===== src/rtl/riscv_lsu.sv =====
// riscv_lsu -- RV32 load/store unit between the core's ALU and data memory.
//
// Decodes funct3 into byte enables, replicates store data across byte lanes,
// sign/zero-extends load data, and runs a req/gnt/rvalid handshake to dmem
// while stalling the core. Illegal funct3, bus timeout and (optionally)
// misalignment complete the access with rsp_fault_o instead of touching dmem.
//
// Optional feature macro: LSU_MISALIGN_CHECK_EN
//   defined   -> LH/LHU/SH with addr[0]=1 and LW/SW with addr[1:0]!=0 fault.
//   undefined -> no misalign fault; halfword ignores addr[0], word ignores
//                addr[1:0].
//
// Ports
//   clk_i, rst_ni                 clock, async active-low reset
//   req_valid_i/req_ready_o       core op handshake (accepted when both high)
//   req_we_i, req_funct3_i        1=store/0=load, RV32 LB..LHU / SB..SW code
//   req_addr_i, req_wdata_i       byte address, rs2 store data
//   stall_o                       ~req_ready_o, freezes PC / writeback
//   rsp_valid_o, rsp_fault_o      one-cycle completion pulse, fault qualifier
//   rsp_rdata_o                   extended load data (0 for stores/faults)
//   dmem_req_o/dmem_gnt_i         memory request, held until granted
//   dmem_we_o, dmem_be_o          write enable, byte enables
//   dmem_addr_o, dmem_wdata_o     word address, lane-replicated store data
//   dmem_rvalid_i, dmem_rdata_i   read data valid / write ack, raw read word
module riscv_lsu #(
  parameter int XLEN           = 32,
  parameter int TIMEOUT_CYCLES = 16
) (
  input  logic            clk_i,
  input  logic            rst_ni,
  input  logic            req_valid_i,
  input  logic            req_we_i,
  input  logic [2:0]      req_funct3_i,
  input  logic [XLEN-1:0] req_addr_i,
  input  logic [XLEN-1:0] req_wdata_i,
  output logic            req_ready_o,
  output logic            stall_o,
  output logic            rsp_valid_o,
  output logic [XLEN-1:0] rsp_rdata_o,
  output logic            rsp_fault_o,
  output logic            dmem_req_o,
  output logic            dmem_we_o,
  output logic [3:0]      dmem_be_o,
  output logic [XLEN-1:0] dmem_addr_o,
  output logic [XLEN-1:0] dmem_wdata_o,
  input  logic            dmem_gnt_i,
  input  logic            dmem_rvalid_i,
  input  logic [XLEN-1:0] dmem_rdata_i
);

  localparam int CNT_W = $clog2(TIMEOUT_CYCLES + 1);
  localparam logic [CNT_W-1:0] TMO_LAST = CNT_W'(TIMEOUT_CYCLES - 1);

  typedef enum logic [1:0] {S_IDLE, S_REQ, S_WAIT, S_RESP} state_t;

  state_t            state_q, state_d;
  logic [CNT_W-1:0]  cnt_q, cnt_d;
  logic              fault_q, fault_d;
  logic [XLEN-1:0]   rdata_q, rdata_d;

  // Request captured on acceptance; pure data, so no reset needed.
  logic              we_q, we_d;
  logic [2:0]        f3_q, f3_d;
  logic [1:0]        lane_q, lane_d;
  logic [3:0]        be_q, be_d;
  logic [XLEN-1:0]   addr_q, addr_d;
  logic [XLEN-1:0]   wdata_q, wdata_d;

  logic accept, illegal, misalign, tmo_hit;

  function automatic logic [3:0] store_be(input logic [1:0] sz, input logic [1:0] a);
    case (sz)
      2'b00:   store_be = 4'b0001 << a;
      2'b01:   store_be = 4'b0011 << {a[1], 1'b0};
      default: store_be = 4'b1111;
    endcase
  endfunction

  function automatic logic [XLEN-1:0] store_data(input logic [1:0] sz, input logic [XLEN-1:0] d);
    case (sz)
      2'b00:   store_data = {4{d[7:0]}};
      2'b01:   store_data = {2{d[15:0]}};
      default: store_data = d;
    endcase
  endfunction

  function automatic logic [XLEN-1:0] load_extend(input logic [2:0] f3, input logic [1:0] lane,
                                                  input logic [XLEN-1:0] raw);
    logic [7:0]  b;
    logic [15:0] h;
    case (lane)
      2'd0:    b = raw[7:0];
      2'd1:    b = raw[15:8];
      2'd2:    b = raw[23:16];
      default: b = raw[31:24];
    endcase
    h = lane[1] ? raw[31:16] : raw[15:0];
    case (f3)
      3'b000:  load_extend = {{(XLEN-8){b[7]}}, b};
      3'b001:  load_extend = {{(XLEN-16){h[15]}}, h};
      3'b100:  load_extend = {{(XLEN-8){1'b0}}, b};
      3'b101:  load_extend = {{(XLEN-16){1'b0}}, h};
      default: load_extend = raw;
    endcase
  endfunction

  assign accept  = (state_q == S_IDLE) && req_valid_i;
  assign illegal = req_we_i ? (req_funct3_i > 3'b010)
                            : (req_funct3_i == 3'b011 || req_funct3_i[2:1] == 2'b11);
`ifdef LSU_MISALIGN_CHECK_EN
  assign misalign = (req_funct3_i[1:0] == 2'b01 && req_addr_i[0]) ||
                    (req_funct3_i[1:0] == 2'b10 && req_addr_i[1:0] != 2'b00);
`else
  assign misalign = 1'b0;
`endif
  // Completion wins over timeout when both land in the same cycle.
  assign tmo_hit = (cnt_q >= TMO_LAST);

  always_comb begin
    we_d    = we_q;
    f3_d    = f3_q;
    lane_d  = lane_q;
    be_d    = be_q;
    addr_d  = addr_q;
    wdata_d = wdata_q;
    if (accept) begin
      we_d    = req_we_i;
      f3_d    = req_funct3_i;
      lane_d  = req_addr_i[1:0];
      be_d    = store_be(req_funct3_i[1:0], req_addr_i[1:0]);
      addr_d  = {req_addr_i[XLEN-1:2], 2'b00};
      wdata_d = store_data(req_funct3_i[1:0], req_wdata_i);
    end
  end

  always_comb begin
    state_d = state_q;
    cnt_d   = cnt_q;
    fault_d = fault_q;
    rdata_d = rdata_q;
    case (state_q)
      S_IDLE: begin
        if (req_valid_i) begin
          cnt_d   = '0;
          rdata_d = '0;
          fault_d = illegal || misalign;
          state_d = (illegal || misalign) ? S_RESP : S_REQ;
        end
      end
      S_REQ, S_WAIT: begin
        cnt_d = cnt_q + CNT_W'(1);
        if (dmem_rvalid_i && (state_q == S_WAIT || dmem_gnt_i)) begin
          rdata_d = we_q ? '0 : load_extend(f3_q, lane_q, dmem_rdata_i);
          state_d = S_RESP;
        end else if (tmo_hit) begin
          fault_d = 1'b1;
          state_d = S_RESP;
        end else if (state_q == S_REQ && dmem_gnt_i) begin
          state_d = S_WAIT;
        end
      end
      default: state_d = S_IDLE;
    endcase
  end

  always_ff @(posedge clk_i or negedge rst_ni) begin
    if (!rst_ni) begin
      state_q <= S_IDLE;
      cnt_q   <= '0;
      fault_q <= 1'b0;
      rdata_q <= '0;
    end else begin
      state_q <= state_d;
      cnt_q   <= cnt_d;
      fault_q <= fault_d;
      rdata_q <= rdata_d;
    end
  end

  always_ff @(posedge clk_i) begin
    we_q    <= we_d;
    f3_q    <= f3_d;
    lane_q  <= lane_d;
    be_q    <= be_d;
    addr_q  <= addr_d;
    wdata_q <= wdata_d;
  end

  // Outputs decode directly from flops; bus fields are zero outside REQ.
  assign req_ready_o  = (state_q == S_IDLE);
  assign stall_o      = ~req_ready_o;
  assign rsp_valid_o  = (state_q == S_RESP);
  assign rsp_fault_o  = rsp_valid_o && fault_q;
  assign rsp_rdata_o  = rsp_valid_o ? rdata_q : '0;
  assign dmem_req_o   = (state_q == S_REQ);
  assign dmem_we_o    = dmem_req_o && we_q;
  assign dmem_be_o    = dmem_req_o ? be_q : 4'b0000;
  assign dmem_addr_o  = dmem_req_o ? addr_q : '0;
  assign dmem_wdata_o = dmem_req_o ? wdata_q : '0;

endmodule


===== config.mk =====
export PLATFORM = ihp-sg13g2
export DESIGN_NAME = riscv_lsu
export DESIGN_NICKNAME = d
export VERILOG_FILES = /design/src/rtl/riscv_lsu.sv
export SDC_FILE = /design/constraint.sdc
export NUM_CORES = 1
export LEC_CHECK = 0
export ABC_AREA = 1
export BUFFER_PORTS_ARGS = -buffer_cell sg13g2_buf_2
export CAP_MARGIN = 10
export CORE_ASPECT_RATIO = 1.25
export CORE_MARGIN = 24
export CORE_UTILIZATION = 30
export DETAILED_ROUTE_END_ITERATION = 8
export GPL_TIMING_DRIVEN = 0
export PLACE_DENSITY = 0.56
export REMOVE_ABC_BUFFERS = 1
export SYNTH_ARGS = -nofsm -noshare
export SYNTH_HDL_FRONTEND = slang
export SYNTH_SLANG_ARGS = --single-unit

===== constraint.sdc =====
create_clock -name clk_i -period 1.1 [get_ports clk_i]
set_clock_uncertainty 0.1 [all_clocks]
set_input_delay 0.11 -clock clk_i [delete_from_list [all_inputs] [get_ports clk_i]]
set_output_delay 0.11 -clock clk_i [all_outputs]
set_load 0.02 [all_outputs]

# After elaboration in Yosys (flattened, before gate mapping)
# Cells that the tools add are included.
[word_totals] regBits=112 latchBits=0 ram_bits=0 mem_bits_ro=0 in_bits=105 wordCells=75 memories=0
[classes] addsub=1 mul=0 div=0 magnitude_cmp=2 n_eq_ne=16 n_shift=2 n_mux=26 bitwise=1 n_reduce_logical=17
[ops] cell="32-bit 2-to-1 mux" n=6
[ops] cell="32-bit one-hot mux with 2 select lines" n=2
[ops] cell="32-bit one-hot mux with 4 select lines" n=1
[ops] cell="8-bit one-hot mux with 3 select lines" n=1
[ops] cell="16-bit 2-to-1 mux" n=1
[ops] cell="2-bit 2-to-1 mux" n=5
[ops] cell="5-bit one-hot mux with 2 select lines" n=1
[ops] cell="2-bit == test (second input constant)" n=4
[ops] cell="2-bit inequality test (second input constant)" n=4
[ops] cell="4-bit one-hot mux with 2 select lines" n=1
[ops] cell="2-bit by 1-bit == test with 1-bit output (second input constant)" n=3
[ops] cell="3-bit == test (second input constant)" n=2
[ops] cell="2-bit zero test" n=3
[ops] cell="5-bit by 1-bit adder with 5-bit output (second input constant)" n=1
[ops] cell="5-bit by 4-bit greater-or-equal comparator with 1-bit output (second input constant)" n=1
[ops] cell="1-bit logical AND" n=5
[ops] cell="5-bit 2-to-1 mux" n=1
[ops] cell="1-bit 2-to-1 mux" n=4
[ops] cell="4-bit 2-to-1 mux" n=1
[ops] cell="4-bit inequality test (second input constant)" n=1
[ops] cell="2-bit one-hot mux with 2 select lines" n=1
[ops] cell="2-bit AND reduction" n=2
[ops] cell="4-bit AND reduction" n=1
[ops] cell="1-bit by 2-bit << shifter with 4-bit output (first input constant)" n=1
[ops] cell="11 further kinds" n=12

# Longest topological paths before layout
# Gate-level depths: netlist (run 1).
[depth] word_depth=6 mapped_depth=11 depth_no_buf=10

# Worst setup path before layout (run 1)
# OpenSTA, ideal clock, no wires.
[synth_path] path_type="register to register" start="register state_q[1]" end="register rdata_q[24]" setup_ns=0.119 t_arrival_ns=1.025 required_ns=0.881 path_slack_ns=-0.144 path_stages_with_launch=9 path_buffers=2 synth_period_minus_slack_ns=1.244 cell_sequence="dfrbpq_1 -> nor2_1 -> inv_1 -> nand2_2 -> nand2_1 -> buf_8 -> buf_8 -> nand2_1 -> nand2_1"
[synth_lines] element="from (decl)" line="56" rtl="state_t state_q, state_d;"
[synth_lines] element="from (signal assigned)" line="173" rtl="state_q <= state_d;"
[synth_lines] element="2-bit zero test (*)"
[synth_lines] element="net req_ready_o" line="36" rtl="output logic req_ready_o,"
[synth_lines] element="2-bit inequality test (no line) or 2-bit nonzero test (tied branches)"
[synth_lines] element="3-bit AND reduction (no line)"
[synth_lines] element="to (signal assigned)" line="176" rtl="rdata_q <= rdata_d;"
[synth_lines] element="to (decl)" line="59" rtl="logic [XLEN-1:0] rdata_q, rdata_d;"
# The timed path passes the listed nets; every way through them passes the cells marked *.
# A chain may end at the register's enable or synchronous reset.

# Worst setup path after layout (run 1)
[layout_path] start="register state_q[0]" end="register wdata_q[23]"
[layout_via] elab_chain_len=2
[layout_rtl] element="2-bit zero test" line="107" rtl="assign accept = (state_q == S_IDLE) && req_valid_i;"
[layout_rtl] element="1-bit logical AND" line="107"
[layout_rtl] element="to (signal assigned)" line="186" rtl="wdata_q <= wdata_d;"
[layout_rtl] element="to (decl)" line="67" rtl="logic [XLEN-1:0] wdata_q, wdata_d;"
# No other way between the ends.

==> results.sh, run 1 <==
export IMPL_grt_usage_pct=7.74
export IMPL_endpoint_kind="register"
export IMPL_grt_overflow_total=0
export IMPL_setup_viol=191
export IMPL_slew_headroom_pct=89.5
export IMPL_well_tap_count=0
export IMPL_nets=1282
export IMPL_cellPowerDensity_nw_per_um2=1250
export IMPL_cp_arrival_ps=1420
export IMPL_cp_max_fo=8
export IMPL_root_buffer="buf_8"
export IMPL_finalSetupTns_ps=-29700
export IMPL_place_ws_ps=-1260
export IMPL_drcViolationCount=0
export IMPL_path_cells="buf_8 -> nor2_2 -> buf_8 -> buf_16 -> inv_16 -> buf_16 -> buf_16 -> nor2_2 -> buf_8 -> inv_4 -> o21ai_1"
export IMPL_worst_pin_slew_ps=263
export IMPL_drv_cap=0
export IMPL_ys_warnings_count=1
export IMPL_crit_end="wdata_q[23]$_DFFE_PP_"
export IMPL_grt_pass1_wl_mm=48.4
export IMPL_ctsHtreeMaxLevel=4
export IMPL_placementRows=55
export IMPL_ys_flop_type="dfrbpq_1"
export IMPL_numPortBuffers=208
export IMPL_status="finished, violations left"
export IMPL_start_util_pct=30.6
export IMPL_antenna_found_initial=0
export IMPL_yosysSeqAreaShare_pct=50.9
export IMPL_fmax_mhz=740
export IMPL_hold_depth=5
export IMPL_p_leak_uw=1.22
export IMPL_grt_setup_unrepaired="true"
export IMPL_slowest_stage="dfrbpq_2"
export IMPL_metal4_length_um=337
export IMPL_critPathMaxStageDelay_ps=210
export IMPL_cp_required_ps=1170
export IMPL_drive_gt1_share_pct=41.0
export IMPL_holdWs_ps=19.4
export IMPL_drv_fanout=1
export IMPL_die_w_um=218
export IMPL_worstSkewPairLatency_ps=300
export IMPL_gp_congestion=0.576
export IMPL_violations="fanout limit, setup timing"
export IMPL_cts_tree="done"
export IMPL_clockBufferDepth=2
export IMPL_drt_iter0_drc=254
export IMPL_power_total_uw=24200
export IMPL_syn_avg_cell_area_um2=15.3
export IMPL_placed_area_um2=13200
export IMPL_dp_hpwl_mm=24.8
export IMPL_reg2reg_to="wdata_q[23]$_DFFE_PP_"
export IMPL_clkTransAtPathRegs_ps=30
export IMPL_final_hold_violation_count=0
export IMPL_reg2reg_slack_ps=-250
export IMPL_core_area_um2=35200
export IMPL_path_class="reg -> reg"
export IMPL_antennaDiodeCount=0
export IMPL_slew_viol_final=0
export IMPL_cts_inserted_buffers=17
export IMPL_grt_max_degree=17
export IMPL_highest_signal_layer="Metal4"
export IMPL_dieArea_um2=56600
export IMPL_timing_rr_start="state_q[0]$_DFFE_PN0P_"
export IMPL_fin_ws_ps=-251
export IMPL_rr_worst_depth=11
export IMPL_path_depth=11
export IMPL_die_h_um=260
export IMPL_critical_path_top_delay_family="buffers and inverters"
export IMPL_routedWlPerCell_um=28.8
export IMPL_fin_area_um2=19400
export IMPL_ir_drop_v=0.0316
export IMPL_pin_count=211
export IMPL_ys_ff_latch=112
export IMPL_cp_start_kind="register"
export IMPL_dr_pass1_iters=4
export IMPL_period_share_pct=123
export IMPL_clock_sinks=112
export IMPL_num_vias=6019
export IMPL_postRouteAntennaNets=0
export IMPL_setup_worst_path_start="state_q[0]$_DFFE_PN0P_"
export IMPL_critical_path_buf_inv_count=8
export IMPL_metal3WireLength_mm=15.9
export IMPL_ys_types=25
export IMPL_netlist_instances=703
export IMPL_wl_mm=33.9
export IMPL_syn_to_final_growth_pct=79.4
export IMPL_first_global_vias=6432
export IMPL_hold_class="in -> reg"
export IMPL_syn_area_um2=10800
export IMPL_post_route_min_period_ps=1350
export IMPL_vias_per_cell=5.12
export IMPL_wl_metal2_mm=17.6
## worst reg2reg max path, delay by kind of cell, from the launching register on
kind	cells	stage delay (ps)
AND/OR/NAND/NOR	2	210
AO/OA/AOI/OAI	1	80
flip-flops	1	210
buffers and inverters	8	610
## synthesized netlist by cell type (4+ instances only)
cell type  number  area (um2)
nor2_1         59         428
a22oi_1        39         423
nand3_1        26         236
o21ai_1        45         408
buf_1          17         123
buf_4           5        72.6
inv_1          66         359
nand2_1       148        1070
inv_4           6        65.3
nand2_2         6        65.3
nand2b_1        7        63.5
buf_8           8         189
dfrbpq_1      112        5490
a21oi_1        22         200
inv_2           5        36.3
buf_2          12         109
mux2_1         38         689
nor2_2          4        43.5
nor2b_1        72         653
## sequential cells by signal, summed over array words and instances, names as in the netlist, 2 cells and up
signal / flops
rdata_q: 32
wdata_q: 32
addr_q: 30
cnt_q: 5
be_q: 4
f3_q: 3
lane_q: 2
state_q: 2
## through the flow
step | util [%] | cells
2_1_floorplan | - | 733
3_3_place_gp | 36.1 | 941
3_5_place_dp | 37.5 | 1009
4_1_cts | 51.6 | 1164
5_1_grt | 55.0 | 1175
6_report | 55.0 | 1175
## routing by layer
| layer | track usage, % | vias to the layer above |
|---|---|---|
| Metal3 | 13.2 | 75 |
| Metal2 | 18.3 | 2735 |
| Metal5 | 0 | - |
| Metal1 | - | 3209 |
| Metal4 | 0 | 0 |
## how the worst min path moves through the flow
stage / startpoint / to / slack, ps
finish: dmem_rdata_i[23] / rdata_q[23]$_DFFE_PN0P_ / 20
detailed placement: cnt_q[4]$_DFFE_PN0P_ / cnt_q[4]$_DFFE_PN0P_ / 170
CTS: req_wdata_i[7] / wdata_q[7]$_DFFE_PP_ / -140
floorplan: rst_ni / cnt_q[0]$_DFFE_PN0P_ / 110
global placement: cnt_q[4]$_DFFE_PN0P_ / cnt_q[4]$_DFFE_PN0P_ / 170
global route: dmem_rdata_i[18] / rdata_q[18]$_DFFE_PN0P_ / 8
## where the power goes
part / switching (uW) / internal (uW) / total (uW)
Clock: 1180 / 2180 / 3360
Combinational: 5230 / 7170 / 12400
Sequential: 514 / 7960 / 8470
Total: 6920 / 17300 / 24200
## cell usage in the layout, fill, tap and decap left out
cell type        n
buf_4            6
mux2_1          38
nor3_1           1
tiehi           72
inv_16           1
nand3_1         26
dfrbpq_2         4
nor2_2          45
inv_1           62
nor2_1          18
nor2b_2         41
dfrbpq_1       108
inv_4            8
a21oi_2          7
inv_8            2
buf_8           84
nor2b_1         31
nand2b_1         7
buf_1           36
inv_2            4
nand2_1        106
buf_2          172
and3_1           1
nand2_2         48
a21o_1           1
a22oi_1         39
dlygate4sd3_1   84
a21oi_1         15
a221oi_1         1
o21ai_1         45
tielo            2
buf_16          60
## area by class of cell
class                   count  area [um2]
clock buffers              17         749
fillers                  1842       15900
inverters                  77         524
multi-input cells         470        4820
flip-flops and latches    112        5490
tie cells                  74         537
repair buffers            425        7230
## logic make-up (layout without fill, tap and decap cells)
family                 after synthesis  in the layout  share of synthesized area [%]
and+or+nand+nor                    324            324                           24.0
other                                2             74                          0.135
muxes                               38             38                           6.39
buffers and inverters              119            519                           8.85
AOI/OAI and AO/OA                  108            108                           9.81
DFF                                112            112                           50.9
## what timing repair did
| item | in CTS | in global routing |
|---|---|---|
| endpoints found under the setup margin | 212 | 208 |
| hold buffers | 82 | 2 |
| gates cloned | 0 | 0 |
| setup buffers | 65 | 19 |
| pin swaps | 22 | 24 |
| gates resized for setup | 340 | 144 |
| hold endpoints to repair | 88 | 2 |
No activity file was read; power rests on OpenSTA's default activity.
==> inputs of run 2 (changes only) <==
--- a/constraint.sdc
+++ b/constraint.sdc
@@ -4,2 +4,2 @@
 set_output_delay 0.11 -clock clk_i [all_outputs]
-set_load 0.02 [all_outputs]
+set_load 0.005 [all_outputs]
==> results.sh, run 2 (synthesis gave the netlist of run 1 again) <==
export IMPL_metal4_length_um=427
export IMPL_routedWlPerCell_um=28.6
export IMPL_fill_cells=1938
export IMPL_metal3WireLength_mm=15.9
export IMPL_violations="fanout limit, setup timing"
export IMPL_post_route_min_period_ps=1320
export IMPL_p_leak_uw=1.24
export IMPL_wl_mm=33.6
export IMPL_grt_usage_pct=7.72
export IMPL_final_common_cell="buf_2"
export IMPL_final_hold_violation_count=0
export IMPL_fmax_mhz=760
export IMPL_grt_max_degree=17
export IMPL_reg2reg_to="wdata_q[23]$_DFFE_PP_"
export IMPL_dieArea_um2=56600
export IMPL_core_area_um2=35200
export IMPL_cp_start_kind="register"
export IMPL_timing_rr_start="state_q[1]$_DFFE_PN0P_"
export IMPL_root_buffer="buf_8"
export IMPL_placementRows=55
export IMPL_reg2reg_slack_ps=-220
export IMPL_drcViolationCount=0
export IMPL_hold_depth=5
export IMPL_die_h_um=260
export IMPL_drv_cap=0
export IMPL_worstSkewPairLatency_ps=300
export IMPL_postRouteAntennaNets=0
export IMPL_num_vias=6045
export IMPL_clockBufferDepth=2
export IMPL_cts_inserted_buffers=17
export IMPL_path_class="reg -> reg"
export IMPL_fin_area_um2=18300
export IMPL_top_regs="rdata_q x32, wdata_q x32, addr_q x30"
export IMPL_power_total_uw=22600
export IMPL_numPortBuffers=208
export IMPL_syn_to_final_growth_pct=69.8
export IMPL_clkTransAtPathRegs_ps=30
export IMPL_status="finished, violations left"
export IMPL_ir_drop_v=0.0285
export IMPL_nets=1282
export IMPL_endpoint_kind="register"
export IMPL_dr_pass1_iters=4
export IMPL_period_share_pct=120
export IMPL_placed_area_um2=13200
export IMPL_start_util_pct=30.6
export IMPL_first_global_vias=6472
export IMPL_gp_congestion=0.576
export IMPL_cp_required_ps=1170
export IMPL_worst_pin_slew_ps=256
export IMPL_slew_viol_final=0
export IMPL_drive_gt1_share_pct=41.0
export IMPL_slew_headroom_pct=89.8
export IMPL_die_w_um=218
export IMPL_place_ws_ps=-1260
export IMPL_cp_arrival_ps=1380
export IMPL_rr_worst_depth=12
export IMPL_wl_metal2_mm=17.2
export IMPL_antenna_found_initial=0
export IMPL_cp_max_fo=8
export IMPL_ctsHtreeMaxLevel=4
export IMPL_vias_per_cell=5.14
export IMPL_grt_overflow_total=0
export IMPL_cts_tree="done"
export IMPL_grt_setup_unrepaired="true"
export IMPL_fin_ws_ps=-216
export IMPL_clock_sinks=112
export IMPL_final_cell_mix="220 x buf_2, 109 x nand2_1, 108 x dfrbpq_1, 84 x dlygate4sd3_1, 72 x tiehi"
export IMPL_antennaDiodeCount=0
export IMPL_drv_fanout=1
export IMPL_cellPowerDensity_nw_per_um2=1230
export IMPL_min_to="rdata_q[23]$_DFFE_PN0P_"
export IMPL_pin_count=211
export IMPL_drt_iter0_drc=253
export IMPL_hold_start="dmem_rdata_i[23]"
export IMPL_well_tap_count=0
export IMPL_setup_viol=196
export IMPL_hold_class="in -> reg"
export IMPL_final_core_util_pct=52.0
export IMPL_grt_pass1_wl_mm=48.4
export IMPL_dp_hpwl_mm=24.8
==> run 2: changes by cell type in the layout (fill, tap and decap cells not counted) <==
cell and delta:
buf_16 -10, buf_8 -49, buf_4 +4, nand2_2 -3, buf_1 +7, buf_2 +48
nor2b_2 +10, nand2_1 +3, nor2b_1 -10
==> run 2: final cells by class <==
class / count / area (um2) / share of cell area, %
Inverter: 77 / 524 / 2.86
Tie cell: 74 / 537 / 2.93
Clock buffer: 17 / 749 / 4.09
Sequential cell: 112 / 5490 / 30.0
Multi-Input combinational cell: 470 / 4850 / 26.5
Timing Repair Buffer: 425 / 6170 / 33.7
==> run 2: through the flow <==
stage | instances | hold WS [ps] | TNS [ps]
after global routing | 1175 | 8.56 | -40670
after detailed placement | 1009 | 173 | -76580
after global placement | 941 | 169 | -262710
after CTS | 1164 | -136 | -31150
final | 1175 | 21.7 | -25970
after floorplan | 733 | 107 | -124080
==> run 2: worst max-delay path, stage by stage (launching register included) <==
cell	delay (ps)
dfrbpq_2	210
inv_4	40
nand2_2	40
nor2_2	110
buf_8	110
buf_16	70
inv_16	30
buf_16	70
buf_16	70
nor2_2	100
buf_8	130
inv_4	20
o21ai_1	80
==> run 2: what timing repair did <==
action / CTS / global route
endpoints found under the hold margin: 88 / 2
hold buffers: 82 / 2
pin swaps: 28 / 21
resized for setup: 309 / 82
endpoints found under the setup margin: 212 / 210
setup buffers: 64 / 15
==> run 2: how the worst max path moves through the flow <==
stage | start | to | slack (ps) | cells after the start
floorplan | state_q[1]$_DFFE_PN0P_ | wdata_q[21]$_DFFE_PP_ | -1930 | 7
global placement | state_q[1]$_DFFE_PN0P_ | wdata_q[21]$_DFFE_PP_ | -3570 | 7
detailed placement | state_q[1]$_DFFE_PN0P_ | wdata_q[22]$_DFFE_PP_ | -1260 | 13
CTS | state_q[0]$_DFFE_PN0P_ | dmem_addr_o[26] | -220 | 7
global route | state_q[0]$_DFFE_PN0P_ | rdata_q[1]$_DFFE_PN0P_ | -290 | 13
finish | state_q[1]$_DFFE_PN0P_ | wdata_q[23]$_DFFE_PP_ | -220 | 12
==> run 2: where the power goes <==
part | internal, uW | switching [uW] | total (uW)
Sequential | 7960 | 513 | 8470
Clock | 2180 | 1170 | 3350
Combinational | 6310 | 4480 | 10800
==> run 2: layer usage <==
metal / GRT usage [%] / part of all wire (%)
Metal2: 18.2 / 51
Metal3: 13.2 / 47
Metal4: 0 / 1.3
Metal5: 0 / 0
==> inputs of run 3 (changes only) <==
- ABC_AREA: 1 -> not set
==> results.sh, run 3 <==
export IMPL_status="finished, violations left"
export IMPL_violations="fanout limit, setup timing"
export IMPL_reg2reg_slack_ps=-290
export IMPL_first_global_vias=6272
export IMPL_fmax_mhz=720
export IMPL_synth_most_common_cell="dfrbpq_1"
export IMPL_pin_count=211
export IMPL_dr_pass1_iters=4
export IMPL_worst_pin_slew_ps=267
export IMPL_post_route_min_period_ps=1390
export IMPL_ys_top_cells_by_count="112 x dfrbpq_1, 104 x and2_1, 68 x nand2_1, 52 x mux2_1, 49 x o21ai_1"
export IMPL_place_ws_ps=-880
export IMPL_final_common_cell="buf_2"
export IMPL_p_clk_share_pct=16.0
export IMPL_drv_fanout=1
export IMPL_metal3WireLength_mm=14.9
export IMPL_sw_frac_of_total_pct=24.6
export IMPL_routedWlPerCell_um=28.7
export IMPL_netlist_instances=641
export IMPL_cp_start_kind="register"
export IMPL_cp_max_fo=8
export IMPL_gp_congestion=0.574
export IMPL_start_util_pct=30.7
export IMPL_drt_iter0_drc=338
export IMPL_yosysTopAreaCellShare_pct=50.6
export IMPL_vias_per_cell=5.36
export IMPL_antenna_found_initial=0
export IMPL_hold_class="in -> reg"
export IMPL_seqPwrFrac_pct=40.4
export IMPL_grt_max_degree=17
export IMPL_intPower_uw=15900
export IMPL_p_leak_uw=1.26
export IMPL_wl_mm=32.0
export IMPL_ys_top_cells_by_area="dfrbpq_1 51%, and2_1 8.7%, mux2_1 8.7%"
export IMPL_cts_tree="done"
export IMPL_p_switching_uw=5210
export IMPL_setup_viol=210
export IMPL_dp_hpwl_mm=23.5
export IMPL_worstSkewPairLatency_ps=300
export IMPL_fin_ws_ps=-290
export IMPL_ys_flop_type="dfrbpq_1"
export IMPL_root_buffer="buf_8"
export IMPL_path_class="reg -> reg"
export IMPL_final_hold_violation_count=0
export IMPL_well_tap_count=0
export IMPL_final_cell_mix="212 x buf_2, 106 x dfrbpq_1, 102 x dlygate4sd3_1, 101 x and2_1, 72 x tiehi"
export IMPL_drv_cap=0
export IMPL_yosysSeqAreaShare_pct=50.6
export IMPL_die_w_um=218
export IMPL_dieArea_um2=56800
export IMPL_clkTransAtPathRegs_ps=30
export IMPL_endpoint_kind="register"
export IMPL_syn_avg_cell_area_um2=16.9
export IMPL_grt_usage_pct=7.35
export IMPL_final_cells=1116
export IMPL_cts_inserted_buffers=17
export IMPL_ys_types=30
export IMPL_slew_viol_final=0
export IMPL_core_area_um2=35300
export IMPL_clock_sinks=112
export IMPL_placementRows=55
export IMPL_finalSetupTns_ps=-44780
export IMPL_grt_overflow_total=0
export IMPL_syn_to_final_growth_pct=69.4
export IMPL_drcViolationCount=0
export IMPL_place_inst=942
export IMPL_power_total_uw=21200
export IMPL_die_h_um=261
export IMPL_grt_pass1_wl_mm=46.6
export IMPL_antennaDiodeCount=0
export IMPL_cp_arrival_ps=1470
export IMPL_numPortBuffers=208
export IMPL_num_vias=5978
export IMPL_ys_warnings_count=1
export IMPL_cp_required_ps=1180
export IMPL_ir_drop_v=0.0128
export IMPL_power_frac_comb_pct=43.6
export IMPL_synth_top_area_cell="dfrbpq_1"
export IMPL_wl_metal2_mm=16.8
export IMPL_metal4_length_um=394
export IMPL_top_regs="rdata_q x32, wdata_q x32, addr_q x30"
export IMPL_period_share_pct=126
export IMPL_nets=1223
export IMPL_ctsHtreeMaxLevel=4
export IMPL_syn_area_um2=10900
export IMPL_slew_headroom_pct=89.4
export IMPL_cellPowerDensity_nw_per_um2=1150
export IMPL_ys_ff_latch=112
export IMPL_drive_gt1_share_pct=31.7
export IMPL_clockBufferDepth=2
export IMPL_grt_setup_unrepaired="true"
export IMPL_holdWs_ps=31.0
export IMPL_postRouteAntennaNets=0
==> run 3: metal layers <==
metal / vias to the layer above / part of all wire (%) / global-route usage, %
Metal5: - / 0 / 0
Metal4: 0 / 1.2 / 0.0612
Metal3: 92 / 46 / 12.1
Metal2: 2748 / 52 / 17.8
Metal1: 3138 / - / -
==> run 3: logic make-up (layout without fill, tap and decap cells) <==
group | after synthesis | count (layout) | share of synthesized area (%)
and+or+nand+nor | 248 | 248 | 19.5
AOI/OAI and AO/OA | 151 | 151 | 14.1
DFF | 112 | 112 | 50.6
buffers and inverters | 74 | 477 | 6.51
muxes | 53 | 53 | 9.05
other | 2 | 74 | 0.134
xor gates and xnor gates | 1 | 1 | 0.134
==> run 3: area by class of cell <==
class,instances,area (um2)
Clock buffer,17,749
Fill cell,1920,16900
Inverter,18,103
Multi-Input combinational cell,453,4760
Sequential cell,112,5500
Tie cell,74,537
Timing Repair Buffer,442,6730
==> run 3: through the flow <==
step | utilization (%) | area (um2)
after floorplan | - | 10800
after global placement | 35.8 | 12700
after detailed placement | 37.4 | 13200
after CTS | 49.3 | 17400
after global routing | 52.0 | 18400
final | 52.0 | 18400
==> run 3: final timing paths <==
path	depth (start not counted)	startpoint	endpoint
max	13	state_q[0]$_DFFE_PN0P_	be_q[1]$_SDFFCE_PN1P_
min	3	req_valid_i	state_q[0]$_DFFE_PN0P_
max reg2reg	13	state_q[0]$_DFFE_PN0P_	be_q[1]$_SDFFCE_PN1P_
min reg2reg	2	wdata_q[16]$_DFFE_PP_	wdata_q[16]$_DFFE_PP_
max in group asynchronous	4	rst_ni	fault_q$_DFFE_PN0P_
min in group asynchronous	2	rst_ni	rdata_q[8]$_DFFE_PN0P_
==> run 3: worst max-delay path, cell delays in order, from the launching register on <==
cell      delay (ps)
dfrbpq_2         200
buf_8             80
buf_8             70
buf_8             70
buf_8             70
nor2_2            80
nand2_2           60
buf_8            100
buf_16            80
buf_16            70
buf_16            70
buf_16            70
nor3_2            90
a21oi_1           40
==> run 3: what timing repair did <==
item,CTS,global route
pin swaps,17,33
endpoints found under the setup margin,214,215
gates resized for setup,187,94
hold endpoints to repair,102,0
setup buffers,37,30
hold buffers,102,0
==> run 3: power groups by stage <==
stage / Sequential [uW] / Combinational (uW) / Clock, uW
floorplan: 8470 / 3080 / 0
global placement: 8920 / 4350 / 0
detailed placement: 8550 / 5320 / 0
CTS: 8550 / 7940 / 3480
global route: 8700 / 9890 / 3620
finish: 8550 / 9230 / 3390
